$ cat src/rtl/puf_challenge_ctrl_if.sv
// rtl/puf_challenge_ctrl_if.sv - host and PUF pin bundle for puf_challenge_ctrl
interface puf_challenge_ctrl_if #(
  parameter int N         = 128,
  parameter int RESP_BITS = 32
);
  // host request side
  logic                 start;
  logic                 seed_load;
  logic [N-1:0]         seed;
  logic                 busy;
  logic                 done;
  logic [RESP_BITS-1:0] response;

  // PUF pins
  logic [N-1:0]         puf_sel;
  logic                 puf_in;
  logic                 puf_reset;
  logic                 puf_out;

  // host / PUF model side
  modport master (
    output start, seed_load, seed, puf_out,
    input  busy, done, response, puf_sel, puf_in, puf_reset
  );

  // controller side
  modport slave (
    input  start, seed_load, seed, puf_out,
    output busy, done, response, puf_sel, puf_in, puf_reset
  );
endinterface

$ cat src/rtl/puf_challenge_ctrl.sv
// rtl/puf_challenge_ctrl.sv - arbiter PUF challenge generator and response collector
module puf_challenge_ctrl #(
  parameter int           N             = 128,
  parameter int           RESP_BITS     = 32,
  parameter int           SETTLE_CYCLES = 8,
  parameter logic [N-1:0] TAPS          = 128'hA000_0000_0000_0000_0000_0028_0000_0000
) (
  input  logic                clk,
  input  logic                reset,
  puf_challenge_ctrl_if.slave bus
);

  // phase counter must reach SETTLE_CYCLES+1 in FIRE
  localparam int PW = $clog2(SETTLE_CYCLES + 2);
  // bit counter must reach RESP_BITS
  localparam int BW = $clog2(RESP_BITS + 1);

  typedef enum logic [2:0] {
    IDLE,
    ARM,
    LOW,
    FIRE,
    SAMPLE,
    DONE
  } state_t;

  state_t               state;
  state_t               state_next;
  logic [PW-1:0]        phase_cnt;
  logic [BW-1:0]        bit_cnt;
  logic [N-1:0]         chal;
  logic [N-1:0]         seed_fix;
  logic [RESP_BITS-1:0] response;
  logic                 sync_d;
  logic                 sync_q;
  logic                 low_last;
  logic                 fire_last;
  logic                 bit_last;

  // an all-zero seed would lock the LFSR, so it is replaced by 1
  assign seed_fix  = (bus.seed == '0) ? N'(1) : bus.seed;

  assign low_last  = (phase_cnt == PW'(SETTLE_CYCLES - 1));
  assign fire_last = (phase_cnt == PW'(SETTLE_CYCLES + 1));
  assign bit_last  = (bit_cnt == BW'(RESP_BITS - 1));

  // state register
  always_ff @(posedge clk or posedge reset) begin
    if (reset) begin
      state <= IDLE;
    end else begin
      state <= state_next;
    end
  end

  // next-state: fixed-length phases per response bit
  always_comb begin
    state_next = state;
    case (state)
      IDLE:    if (bus.start) state_next = ARM;
      ARM:     state_next = LOW;
      LOW:     if (low_last) state_next = FIRE;
      FIRE:    if (fire_last) state_next = SAMPLE;
      SAMPLE:  state_next = bit_last ? DONE : ARM;
      DONE:    state_next = IDLE;
      default: state_next = IDLE;
    endcase
  end

  // two-flop synchronizer for the asynchronous arbiter output
  always_ff @(posedge clk or posedge reset) begin
    if (reset) begin
      sync_d <= 1'b0;
      sync_q <= 1'b0;
    end else begin
      sync_d <= bus.puf_out;
      sync_q <= sync_d;
    end
  end

  // phase timer counts cycles spent in LOW and FIRE, cleared on every state change
  always_ff @(posedge clk or posedge reset) begin
    if (reset) begin
      phase_cnt <= '0;
    end else if ((state == LOW || state == FIRE) && state_next == state) begin
      phase_cnt <= phase_cnt + PW'(1);
    end else begin
      phase_cnt <= '0;
    end
  end

  // challenge LFSR, response shift register and bit counter
  always_ff @(posedge clk or posedge reset) begin
    if (reset) begin
      chal     <= N'(1);
      response <= '0;
      bit_cnt  <= '0;
    end else begin
      case (state)
        IDLE: begin
          // seed load takes effect before a same-cycle start is acted on
          if (bus.seed_load) chal <= seed_fix;
          if (bus.start) begin
            response <= '0;
            bit_cnt  <= '0;
          end
        end
        SAMPLE: begin
          // first collected bit ends up at the MSB
          response <= (response << 1) | RESP_BITS'(sync_q);
          // challenge only moves here, while puf_in is low
          chal     <= {chal[N-2:0], ^(chal & TAPS)};
          bit_cnt  <= bit_cnt + BW'(1);
        end
        default: ;
      endcase
    end
  end

  // all outputs come from registers or a decode of the state register
  assign bus.puf_sel   = chal;
  assign bus.puf_in    = (state == FIRE);
  assign bus.puf_reset = (state != LOW) && (state != FIRE);
  assign bus.busy      = (state != IDLE);
  assign bus.done      = (state == DONE);
  assign bus.response  = response;

endmodule

$ cat src/flat_wrapper.sv
// flat-port wrapper written by rule: the top's interface ports become plain ports
module puf_challenge_ctrl_flat 
#(
  parameter int           N             = 128,
  parameter int           RESP_BITS     = 32,
  parameter int           SETTLE_CYCLES = 8,
  parameter logic [N-1:0] TAPS          = 128'hA000_0000_0000_0000_0000_0028_0000_0000
)
  (clk, reset, bus_start, bus_seed_load, bus_seed, bus_puf_out, bus_busy, bus_done, bus_response, bus_puf_sel, bus_puf_in, bus_puf_reset);
  puf_challenge_ctrl_if #(.N(N), .RESP_BITS(RESP_BITS)) bus_i ();
  input  logic clk;
  input  logic reset;
  input wire logic [$bits(bus_i.start)-1:0] bus_start;
  input wire logic [$bits(bus_i.seed_load)-1:0] bus_seed_load;
  input wire logic [$bits(bus_i.seed)-1:0] bus_seed;
  input wire logic [$bits(bus_i.puf_out)-1:0] bus_puf_out;
  output wire logic [$bits(bus_i.busy)-1:0] bus_busy;
  output wire logic [$bits(bus_i.done)-1:0] bus_done;
  output wire logic [$bits(bus_i.response)-1:0] bus_response;
  output wire logic [$bits(bus_i.puf_sel)-1:0] bus_puf_sel;
  output wire logic [$bits(bus_i.puf_in)-1:0] bus_puf_in;
  output wire logic [$bits(bus_i.puf_reset)-1:0] bus_puf_reset;
  assign bus_i.start = bus_start;
  assign bus_i.seed_load = bus_seed_load;
  assign bus_i.seed = bus_seed;
  assign bus_i.puf_out = bus_puf_out;
  assign bus_busy = bus_i.busy;
  assign bus_done = bus_i.done;
  assign bus_response = bus_i.response;
  assign bus_puf_sel = bus_i.puf_sel;
  assign bus_puf_in = bus_i.puf_in;
  assign bus_puf_reset = bus_i.puf_reset;
  puf_challenge_ctrl #(.N(N), .RESP_BITS(RESP_BITS), .SETTLE_CYCLES(SETTLE_CYCLES), .TAPS(TAPS)) u_core (.clk(clk), .reset(reset), .bus(bus_i));
endmodule
$ cat config.mk
export PLATFORM = asap7
export DESIGN_NAME = puf_challenge_ctrl_flat
export DESIGN_NICKNAME = d
export VERILOG_FILES = /design/src/rtl/puf_challenge_ctrl_if.sv /design/src/rtl/puf_challenge_ctrl.sv /design/src/flat_wrapper.sv
export SDC_FILE = /design/constraint.sdc
export NUM_CORES = 1
export LEC_CHECK = 0
export BUFFER_PORTS_ARGS = -buffer_cell BUFx2_ASAP7_75t_R
export CORE_AREA = 0.8 0.8 19.2 19.4
export CORNER = WC
export DETAILED_ROUTE_END_ITERATION = 10
export DIE_AREA = 0 0 20 20.2
export GPL_ROUTABILITY_DRIVEN = 0
export SYNTH_ARGS = -nofsm -noshare
export SYNTH_HDL_FRONTEND = slang
export SYNTH_SLANG_ARGS = --single-unit
$ cat constraint.sdc
# times in ps, capacitances in fF
create_clock -name clk -period 1720 [get_ports clk]
set_input_delay 258 -clock clk [delete_from_list [all_inputs] [get_ports clk]]
set_output_delay 258 -clock clk [all_outputs]
set_load 1 [all_outputs]
; ---- After elaboration in Yosys (flattened, before gate mapping)
; Index checks and enable logic that the tools add are counted.
; W data, S select, Z words.
[word_totals]
in_bits = 133
reg_bits = 175
word_cells = 46
[op_classes]
add_sub_neg = 2
bitwise_logic = 1
n_eq_ne = 13
reduce_logical = 10
n_mux = 13
[op_table]
columns = op, count
row1 = $mux W128, 2
row2 = $pmux W128 S2, 1
row3 = $logic_not A128 Y1, 1
row4 = $reduce_xor A128 Y1, 1
row5 = $pmux W32 S2, 1
row6 = $mux W32, 1
row7 = $or A32 B1 Y32, 1
row8 = $pmux W3 S5, 1
row9 = $mux W3, 4
row10 = $pmux W6 S2, 1
row11 = $add A6 B1 Y6 const B, 1
row12 = $eq A3 B2 Y1 const B, 2
row13 = $eq A3 B3 Y1 const B, 2
row14 = $eq A6 B5 Y1 const B, 1
row15 = $mux W6, 1
row16 = $ne A3 B2 Y1 const B, 2
row17 = $add A4 B1 Y4 const B, 1
row18 = $eq A4 B3 Y1 const B, 1
row19 = $eq A4 B4 Y1 const B, 1
row20 = $mux W4, 1
row21 = $ne A2 B2 Y1 const B, 2
row22 = $reduce_and A2 Y1, 2
row23 = $eq A3 B1 Y1 const B, 1
row24 = $eq A3 B3 Y1, 1
row25 = 5 further kinds, 6

; ---- Longest topological paths before layout
; Gate-level depths: netlist of the first run.
[depth]
word_depth = 6
mapped_depth = 7
ltp_nobuf = 5

; ---- Worst setup path before layout of the first run
; Ideal clock, no wire load.
[synth_timing]
path_kind = input-to-reg
from = input bus_seed[98]
to = register u_core.chal[0] (netlist: u_core.bus.puf_sel[0])
slack_ps = 1161.5
path_buffers = 0
cell_stages = 5
t_arrival_ps = 522.1
required_ps = 1683.6
cell_sequence = OR4x1 > OR5x1 > OR4x1 > OR4x1 > AOI21x1
[synth_via]
elab_chain_len = 4
[synth_rtl]
columns = element, line
row1 = from (decl), flat_wrapper.sv:15  ; input wire logic [$bits(bus_i.seed)-1:0] bus_seed;
row2 = $logic_not A128 Y1, puf_challenge_ctrl.sv:41  ; assign seed_fix = (bus.seed == '0) ? N'(1) : bus.seed;
row3 = $mux W128, puf_challenge_ctrl.sv:41
row4 = $mux W128, puf_challenge_ctrl.sv:102  ; if (bus.seed_load) chal <= seed_fix;
row5 = $pmux W128 S2, puf_challenge_ctrl.sv:99  ; case (state)
row6 = to (signal assigned), puf_challenge_ctrl.sv:102
row7 = to (signal assigned), puf_challenge_ctrl.sv:112  ; chal <= {chal[N-2:0], ^(chal & TAPS)};
row8 = to (decl), puf_challenge_ctrl.sv:31  ; logic [N-1:0] chal;
; No other way between the ends. The select of a mux whose other input is x is not followed.
; A chain may end at the register's enable or synchronous reset.

; ---- Worst setup path in the final report of the first run
[layout_timing]
from = register u_core.state[2]
to = register u_core.chal[83] (netlist: u_core.bus.puf_sel[83])
[layout_via]
elab_chain_len = 3
[layout_rtl]
columns = element, line
row1 = from (decl), puf_challenge_ctrl.sv:27  ; state_t state;
row2 = from (signal assigned), puf_challenge_ctrl.sv:52  ; state <= state_next;
row3 = $logic_not A3 Y1 or $eq A3 B3 Y1 (tied branches), puf_challenge_ctrl.sv:99
row4 = $ne A2 B2 Y1 (no source line) or $reduce_bool A2 Y1 (tied branches), -
row5 = $reduce_and A2 Y1 (no source line), -
; Parallel ways exist; a longest one is shown, timed or not.

==> impl_metrics.toml, run 1 <==
[run]
maxCapViolations = 0

[setup_path]
worstPathCellList = "BUFx3 > AOI21x1 > BUFx5 > AND3x1 > AO221x1 > INVx1"
cp-end-kind = "register"
cp.arrival_ps = 853
critPathRequiredTime_ps = 1815
critPathKind = "register to register"
cpPeakStageDelay_ps = 185
r2r-start = "u_core.state[2]"
cp_slowest_cell = "DFFASRHQNx1"
critPathLaunchType = "register"
r2r_setup_slack_ps = 962
critical_path.startpoint = "u_core.state[2]"
reg2reg_to = "u_core.bus.puf_sel[83]"
worst-path-max-fanout = 75
worstRegToRegCells = 6

[sta]
setup_viol_count_final = 0
worst_pin_slew_ps = 270
period_share = 0.441
rsz0062_at_grt = "no"
min_period_ps = 758
tns_ps = 0
hold_violations = 0
relSlewSlack = 0.157
fin_skew_ps = 9.59
max_clock_freq_ghz = 1.32
finalMaxSlewViolations = 0

[synth]
synth_fa_ha_area_frac = 0
synth.most_common_cell = "INVx1"
synth.largest_area_cell = "DFFASRHQNx1"
synth_area_sq_um = 133
synth_compound_area_frac = 0.183
synthArstFlopShare = 1.00
synth_warnings = 1
synth_xor_area_frac = 0.00842
synth-seq-cells = 175
avgSynthCellArea_sq_um = 0.128
synth_common_cells = "INVx1, DFFASRHQNx1, AND3x1, AO221x1, BUFx2"
synth_top_area_frac = 0.497
yosys.area_share.simple = 0.135
yosysUniqueCellTypes = 26
seq_area_frac_synth = 0.497
syn-instance-count = 1044
synthTopCellsByArea = "DFFASRHQNx1, AO221x1, INVx1, AND3x1, BUFx2"
synth_comb_area_leader = "compound AO/OA/AOI/OAI gates"
ys.flop_type = "DFFASRHQNx1"

[detailed_routing]
wl_m4_um = 397
wl_um = 3390
routed_via_density = 6.74
drc = 0
wire_per_inst_um = 2.08
m3_length_um = 1540
final_antenna_net_count = 0
dr.pass1.iters = 4
vias = 11000
drtIter0Drc = 317
wl_m2_um = 1290

[clock_tree]
cts_buffers = 17
postCtsHoldBufs = 0
clock-sinks = 175
cts_resized = 0
clk_path_buf_depth = 2
cts_tree = "built"
cts.clk_slew.worst_paths_ps = 26
root_buffer = "BUFx4"
insertion_delay_ps = 128
postCtsSetupBuffers = 0
h-tree-depth = 4

[power]
p_seq_frac = 0.447
switching_share = 0.264
power_switching_w = 0.0000441
power_leakage_nw = 1830
vdd_ir_drop_max_mv = 0.601
p_int_w = 0.000121
clock_power_share = 0.475
combinationalPowerShare = 0.078
p_per_area_mw_per_mm2 = 987

[floorplanning]
die_x_um = 20
std_cell_rows = 68
start_util = 0.396
die_h_um = 20.2
die_area_sq_um = 404
io_pins = 297
core_region_area_sq_um = 337

[cells_and_area]
nets = 1614
multi_input_area_sq_um = 43.6
drive_above_1_share = 0.245
area_delta_synth_final_pct = 27.0
seq_area_sq_um = 66.3
antenna_cells = 0
layout.cells.non_filler = 1630
fillers = 1965

[hold_path]
worstHoldPathType = "register to register"
min_from = "u_core.sync_d"
hold_depth = 1
hold_end = "u_core.sync_q"

[place]
dp_hpwl_um = 2460
dp_cells = 1594
port_buffers = 296

[global_route]
grt_first_pass_wirelength_um = 5180
grt_pass1_vias = 9988
globalRouteOverflowTotal = 0
grt_use_total = 0.0998
grt_max_degree = 157

[outcome]
outcome = "finished, final reports clean"
-- per-layer routing --
metal	vias up	global-route usage	share of wire
M4	169	0.0431	0.12
M5	2	0.0299	0.044
M7	-	0	0.00030
M6	2	0	0
M3	790	0.188	0.46
M2	5977	0.232	0.38
M1	4049	-	-
-- power by group through the flow --
| stage | combinational (W) | sequential [W] | clock [W] |
|---|---|---|---|
| after floorplan | 0.00000627 | 0.0000777 | 0 |
| after global placement | 0.0000128 | 0.0000766 | 0 |
| after detailed placement | 0.0000128 | 0.0000766 | 0 |
| after CTS | 0.0000128 | 0.0000748 | 0.0000807 |
| after global routing | 0.0000138 | 0.0000747 | 0.0000840 |
| final | 0.0000130 | 0.0000748 | 0.0000795 |
-- kinds of logic (layout without fill, tap and decap cells) --
kind of cell,count (synthesis),after routing
buffers and inverters,490,766
and+or+nand+nor,196,196
AOI/OAI and AO/OA,175,175
DFF,175,175
xor gates and xnor gates,7,7
other,1,175
-- metrics by stage --
| step | setup WS (ps) | util | cell area [sq um] | power (W) | hold WS, ps |
|---|---|---|---|---|---|
| 6_report | 962 | 0.503 | 169 | 0.000167 | 67.2 |
| 5_1_grt | 924 | 0.503 | 169 | 0.000173 | 71.4 |
| 4_1_cts | 975 | 0.498 | 168 | 0.000168 | 67.8 |
| 3_5_place_dp | 982 | 0.483 | 163 | 0.0000894 | 68.3 |
| 3_3_place_gp | 987 | 0.483 | 163 | 0.0000894 | 68.4 |
| 2_1_floorplan | 400 | - | 141 | 0.0000840 | 67.2 |
-- layout make-up --
cell class                      instances  share of cell area
Sequential cell                       175               0.392
Multi-Input combinational cell        378               0.257
Timing Repair Buffer                  309               0.142
Inverter                              425               0.110
Tie cell                              175              0.0452
Clock buffer                           23              0.0256
Tap cell                              136              0.0234
Clock inverter                          9             0.00516
-- cell usage in the layout, fill, tap and decap left out, types with 3 or more instances in the layout --
| master | n |
|---|---|
| AND2x2 | 5 |
| AND3x1 | 134 |
| AO21x1 | 3 |
| AO221x1 | 127 |
| AO22x1 | 32 |
| AOI21x1 | 3 |
| BUFx10 | 20 |
| BUFx2 | 300 |
| BUFx3 | 3 |
| BUFx5 | 3 |
| DFFASRHQNx1 | 175 |
| INVx1 | 421 |
| INVx2 | 3 |
| INVx4 | 3 |
| INVx6 | 3 |
| NAND2x1 | 6 |
| OA21x2 | 3 |
| OAI21x1 | 4 |
| OR3x1 | 4 |
| OR4x1 | 31 |
| OR5x1 | 11 |
| TIEHIx1 | 175 |
| XNOR2x2 | 3 |
| XOR2x2 | 4 |
-- worst max path at each step --
stage                                    endpoint
after floorplan             u_core.bus.puf_sel[0]
after global placement     u_core.bus.puf_sel[99]
after detailed placement   u_core.bus.puf_sel[92]
after CTS                 u_core.bus.puf_sel[105]
after global routing       u_core.bus.puf_sel[74]
final                      u_core.bus.puf_sel[83]
-- sequential cells by signal, indices dropped and copies added, names as in the netlist --
signal and flops:
u_core.sync_d 1, u_core.bit_cnt 6, u_core.sync_q 1, u_core.bus.puf_sel 128, u_core.state 3, u_core.phase_cnt 4
u_core.bus.response 32
-- critical path: cells and delay by family, from the launching register on --
family,cells,cell delay (ps)
AND/OR/NAND/NOR,1,56
AO/OA/AOI/OAI,2,169
flip-flops,1,185
buffers and inverters,3,263
No activity file was read; power rests on OpenSTA's default activity.
==> run 2, diff against run 1 <==
--- a/config.mk
+++ b/config.mk
@@ -11,6 +11,7 @@
 export DETAILED_ROUTE_END_ITERATION = 10
 export DIE_AREA = 0 0 20 20.2
 export GPL_ROUTABILITY_DRIVEN = 0
+export PLACE_DENSITY = 0.67
 export SYNTH_ARGS = -nofsm -noshare
 export SYNTH_HDL_FRONTEND = slang
 export SYNTH_SLANG_ARGS = --single-unit
==> constraint.sdc (replaced) <==
# times in ps, capacitances in fF
create_clock -name clk -period 640 [get_ports clk]
set_input_delay 96 -clock clk [delete_from_list [all_inputs] [get_ports clk]]
set_output_delay 96 -clock clk [all_outputs]
set_load 1 [all_outputs]
==> run 2 against run 1 <==
Net effect: critical path type is now register to primary output; critical path depth decreased by 2; largest power group unchanged; final cell count unchanged; sequential power increased to 2.7 times the previous value.
==> impl_metrics.toml, run 2 (synthesized netlist as in run 1, its figures left out) <==
[outcome]
outcome = "finished, final reports clean"

[floorplanning]
core_region_area_sq_um = 337
std_cell_rows = 68
start_util = 0.396
die_area_sq_um = 404
io_pins = 297
die_h_um = 20.2
die_x_um = 20

[setup_path]
critPathLaunchType = "register"
cp-end-kind = "primary output"
worst-path-max-fanout = 13
r2r_setup_slack_ps = 144
critPathRequiredTime_ps = 544
critPathKind = "register to primary output"
cp.arrival_ps = 440

[detailed_routing]
m3_length_um = 1530
dr.pass1.iters = 4
wire_per_inst_um = 2.08
vias = 11100
final_antenna_net_count = 0
wl_m4_um = 412
drc = 0
routed_via_density = 6.78
drtIter0Drc = 360
top_layer = "M5"
wl_m2_um = 1310
wl_um = 3390

[clock_tree]
cts_buffers = 17
insertion_delay_ps = 125
h-tree-depth = 4
root_buffer = "BUFx4"
clk_path_buf_depth = 2
clock-sinks = 175
cts_tree = "built"
cts.clk_slew.worst_paths_ps = 25
postCtsSetupBuffers = 0

[sta]
relSlewSlack = 0.0976
tns_ps = 0
rsz0062_at_grt = "no"
min_period_ps = 536
finalMaxSlewViolations = 0
fin_ws_ps = 104
period_share = 0.838
hold_violations = 0
fin_skew_ps = 8.64
holdWs_ps = 11.1
worst_pin_slew_ps = 289
max_clock_freq_ghz = 1.87
setup_viol_count_final = 0

[place]
dp_slack_ps = 170
port_buffers = 296
placed_cell_area_sq_um = 163
dp_hpwl_um = 2460

[cells_and_area]
final_cell_mix = "INVx1, BUFx2, DFFASRHQNx1, TIEHIx1, AND3x1"
nets = 1615
fin_util = 0.500
final_common_cell = "INVx1"
antenna_cells = 0
final_area_sq_um = 169
multi_input_area_sq_um = 43.6
area_delta_synth_final_pct = 26.5
seq_area_sq_um = 66.3
largest_reg_flops = 128
drive_above_1_share = 0.245
fillers = 1896

[power]
vdd_ir_drop_max_mv = 1.45
p_per_area_mw_per_mm2 = 2620
power_leakage_nw = 1770

[global_route]
grt_pass1_vias = 9951
grt_first_pass_wirelength_um = 5200
grt_use_total = 0.0998
globalRouteOverflowTotal = 0
grt_max_degree = 128

[run]
maxCapViolations = 0

[hold_path]
worstHoldPathType = "primary input to async pin"
-- run 2: worst paths after layout --
kind	depth (start not counted)	to	start
worst max-delay path	4	bus_busy	u_core.state[2]
worst min-delay path	2	u_core.bus.response[16]	reset
worst max register to register	6	u_core.bus.puf_sel[32]	u_core.state[0]
worst min register to register	1	u_core.sync_q	u_core.sync_d
max in group asynchronous	3	u_core.bus.puf_sel[79]	reset
min in group clk	3	u_core.bit_cnt[2]	bus_start
-- run 2: cell type report --
class                           count  area share
Timing Repair Buffer              310       0.136
Multi-Input combinational cell    378       0.258
Tap cell                          136      0.0235
Sequential cell                   175       0.393
Tie cell                          175      0.0454
Clock buffer                       22      0.0249
Clock inverter                      9     0.00769
Inverter                          425       0.111
-- run 2: power breakdown --
part,internal [W],leakage (nW),switching (W)
Clock,0.000112,100,0.0000970
Sequential,0.000199,487,0.000000200
Combinational,0.0000113,1180,0.0000205
Total,0.000323,1770,0.000118
-- run 2: repair_timing --
| item | in CTS | in global routing |
|---|---|---|
| resized for setup | 0 | 0 |
| hold buffers | 2 | 0 |
| endpoints found under the hold margin | 1 | 0 |
-- run 2: critical path, stage by stage (launching register included) --
cell         delay (ps)
DFFASRHQNx1         131
BUFx2                79
AND3x1               57
INVx1                17
BUFx2                31
-- run 2: layer usage --
layer,vias to the layer above,global-route usage
M2,6019,0.243
M1,4050,-
M6,0,0
M3,824,0.184
M5,0,0.0270
M7,-,0
M4,163,0.0395
-- run 2: per-stage QoR --
stage	std cells	total power, W
final	1630	0.000442
after global routing	1630	0.000456
after CTS	1630	0.000445
after detailed placement	1597	0.000238
after global placement	1597	0.000238
after floorplan	1218	0.000222
==> run 3, diff against run 2 <==
--- a/config.mk
+++ b/config.mk
@@ -11,7 +11,6 @@
 export DETAILED_ROUTE_END_ITERATION = 10
 export DIE_AREA = 0 0 20 20.2
 export GPL_ROUTABILITY_DRIVEN = 0
-export PLACE_DENSITY = 0.67
 export SYNTH_ARGS = -nofsm -noshare
 export SYNTH_HDL_FRONTEND = slang
 export SYNTH_SLANG_ARGS = --single-unit
==> constraint.sdc (replaced) <==
# times in ps, capacitances in fF
create_clock -name clk -period 495 [get_ports clk]
set_input_delay 74.25 -clock clk [delete_from_list [all_inputs] [get_ports clk]]
set_output_delay 74.25 -clock clk [all_outputs]
set_load 1 [all_outputs]
==> run 3 against run 2 <==
Net effect: total power up 30%; utilization up 0.45 points; register-to-register slack worse by 100 ps; clock-buffer cell count fell by 2; combinational power rose by 31%; worst hold slack improved by 2.1 ps; critical path type is now register to register; critical endpoint is now u_core.bus.puf_sel[41].
==> impl_metrics.toml, run 3 (synthesized netlist as in run 1, its figures left out) <==
[global_route]
grt_max_degree = 89
grt_pass1_vias = 10100
grt_first_pass_wirelength_um = 5270
grt_use_total = 0.102
globalRouteOverflowTotal = 0

[cells_and_area]
area_delta_synth_final_pct = 27.6
largest_reg_flops = 128
seq_area_sq_um = 66.3
layout.cells.non_filler = 1643
final_common_cell = "INVx1"
fillers = 1934
final_cell_mix = "INVx1, BUFx2, DFFASRHQNx1, TIEHIx1, AND3x1"
antenna_cells = 0
final_area_sq_um = 170
multi_input_area_sq_um = 43.6
drive_above_1_share = 0.251
nets = 1627

[clock_tree]
clock-sinks = 175
insertion_delay_ps = 127
h-tree-depth = 4
clk_path_buf_depth = 2
cts_tree = "built"
root_buffer = "BUFx4"
cts_buffers = 17
cts.clk_slew.worst_paths_ps = 27
cts_resized = 0

[detailed_routing]
wl_m4_um = 378
vias = 11100
wire_per_inst_um = 2.11
top_layer = "M5"
m3_length_um = 1620
wl_m2_um = 1310
drc = 0
routed_via_density = 6.77
final_antenna_net_count = 0
wl_um = 3470
drtIter0Drc = 250
dr.pass1.iters = 4

[floorplanning]
io_pins = 297
die_h_um = 20.2
die_x_um = 20
core_region_area_sq_um = 337
std_cell_rows = 68
die_area_sq_um = 404
start_util = 0.396

[setup_path]
cp_slowest_cell = "DFFASRHQNx1"
cpPeakStageDelay_ps = 124
path_buf_inv = 2
worst-path-max-fanout = 54
critPathKind = "register to register"
cp.arrival_ps = 544
worst_path_dominant_cell_family = "flip-flops"
critPathLaunchType = "register"
critPathRequiredTime_ps = 588
worstPathCellList = "NAND2x2 > AOI21x1 > BUFx5 > AND3x1 > AO221x1 > INVx1"
cp-end-kind = "register"

[sta]
rsz0062_at_grt = "no"
min_period_ps = 451
max_clock_freq_ghz = 2.22
setup_viol_count_final = 0
fin_skew_ps = 8.47
hold_violations = 0
worst_pin_slew_ps = 253
relSlewSlack = 0.209
finalMaxSlewViolations = 0
period_share = 0.911
tns_ps = 0

[power]
switching_share = 0.278
combinationalPowerShare = 0.075
power_switching_w = 0.000160
vdd_ir_drop_max_mv = 1.89
p_per_area_mw_per_mm2 = 3380
clock_power_share = 0.476
total_power_w = 0.000575
power_leakage_nw = 1800
p_seq_frac = 0.449
p_int_w = 0.000413

[hold_path]
worstHoldPathType = "primary input to register"

[place]
dp_cells = 1604
placed_cell_area_sq_um = 164
dp_hpwl_um = 2560
port_buffers = 296

[outcome]
outcome = "finished, final reports clean"

[run]
maxCapViolations = 0
run 3: cell types whose count changed in the layout (fill, tap and decap cells not counted):
cell / delta
BUFx10: -1
BUFx2: +6
BUFx3: +3
BUFx5: +1
BUFx6f: +1
CKINVDCx5p33: +1
CKINVDCx6p67: +1
INVx3: +2
INVx4: -1
INVx6: -1
INVx8: +1
run 3: stage by stage:
step | utilization | hold slack (ps) | setup slack [ps]
floorplan | - | 55.4 | 63.9
global placement | 0.486 | 68.5 | 53.7
detailed placement | 0.486 | 69.5 | 51.3
CTS | 0.505 | 6.66 | 45.2
global route | 0.505 | 9.42 | 31.5
finish | 0.505 | 13.1 | 44.0
run 3: timing repair:
action / CTS / global route
hold buffers: 5 / 1
setup buffers: 1 / 0
hold endpoints to repair: 54 / 1
endpoints found under the setup margin: 1 / 0
run 3: worst paths after layout:
| path | startpoint | to | slack [ps] | cells past startpoint |
|---|---|---|---|---|
| setup reg to reg | u_core.state[0] | u_core.bus.puf_sel[41] | 44 | 6 |
| max in group asynchronous | reset | u_core.bit_cnt[3] | 276 | 5 |
| setup / recovery | u_core.state[0] | u_core.bus.puf_sel[41] | 44 | 6 |
| hold / removal | bus_start | u_core.bit_cnt[4] | 13 | 4 |
| min in group asynchronous | reset | u_core.bus.puf_sel[10] | 22 | 4 |
| hold reg to reg | u_core.sync_d | u_core.sync_q | 68 | 1 |
run 3: area by class of cell:
cell class                      count  area share
Timing Repair Buffer              322       0.141
Inverter                          425       0.110
Tie cell                          175      0.0450
Tap cell                          136      0.0233
Sequential cell                   175       0.390
Clock buffer                       20      0.0230
Multi-Input combinational cell    378       0.256
Clock inverter                     12      0.0119
run 3: power groups by stage:
stage | combinational [W] | sequential [W] | clock, W
global route | 0.0000462 | 0.000258 | 0.000289
floorplan | 0.0000196 | 0.000266 | 0
global placement | 0.0000423 | 0.000265 | 0
CTS | 0.0000428 | 0.000258 | 0.000278
finish | 0.0000431 | 0.000258 | 0.000274
detailed placement | 0.0000421 | 0.000265 | 0
run 3: routing by layer:
| metal | global-route usage | up-vias |
|---|---|---|
| M7 | 0 | - |
| M6 | 0 | 0 |
| M5 | 0.0303 | 0 |
| M4 | 0.0426 | 193 |
| M3 | 0.197 | 809 |
| M2 | 0.231 | 6041 |
| M1 | - | 4075 |
run 3: worst reg2reg max path, stage delays in order (launching register included):
cell and delay (ps):
DFFASRHQNx1 124, NAND2x2 56, AOI21x1 32, BUFx5 67, AND3x1 77, AO221x1 47
INVx1 15
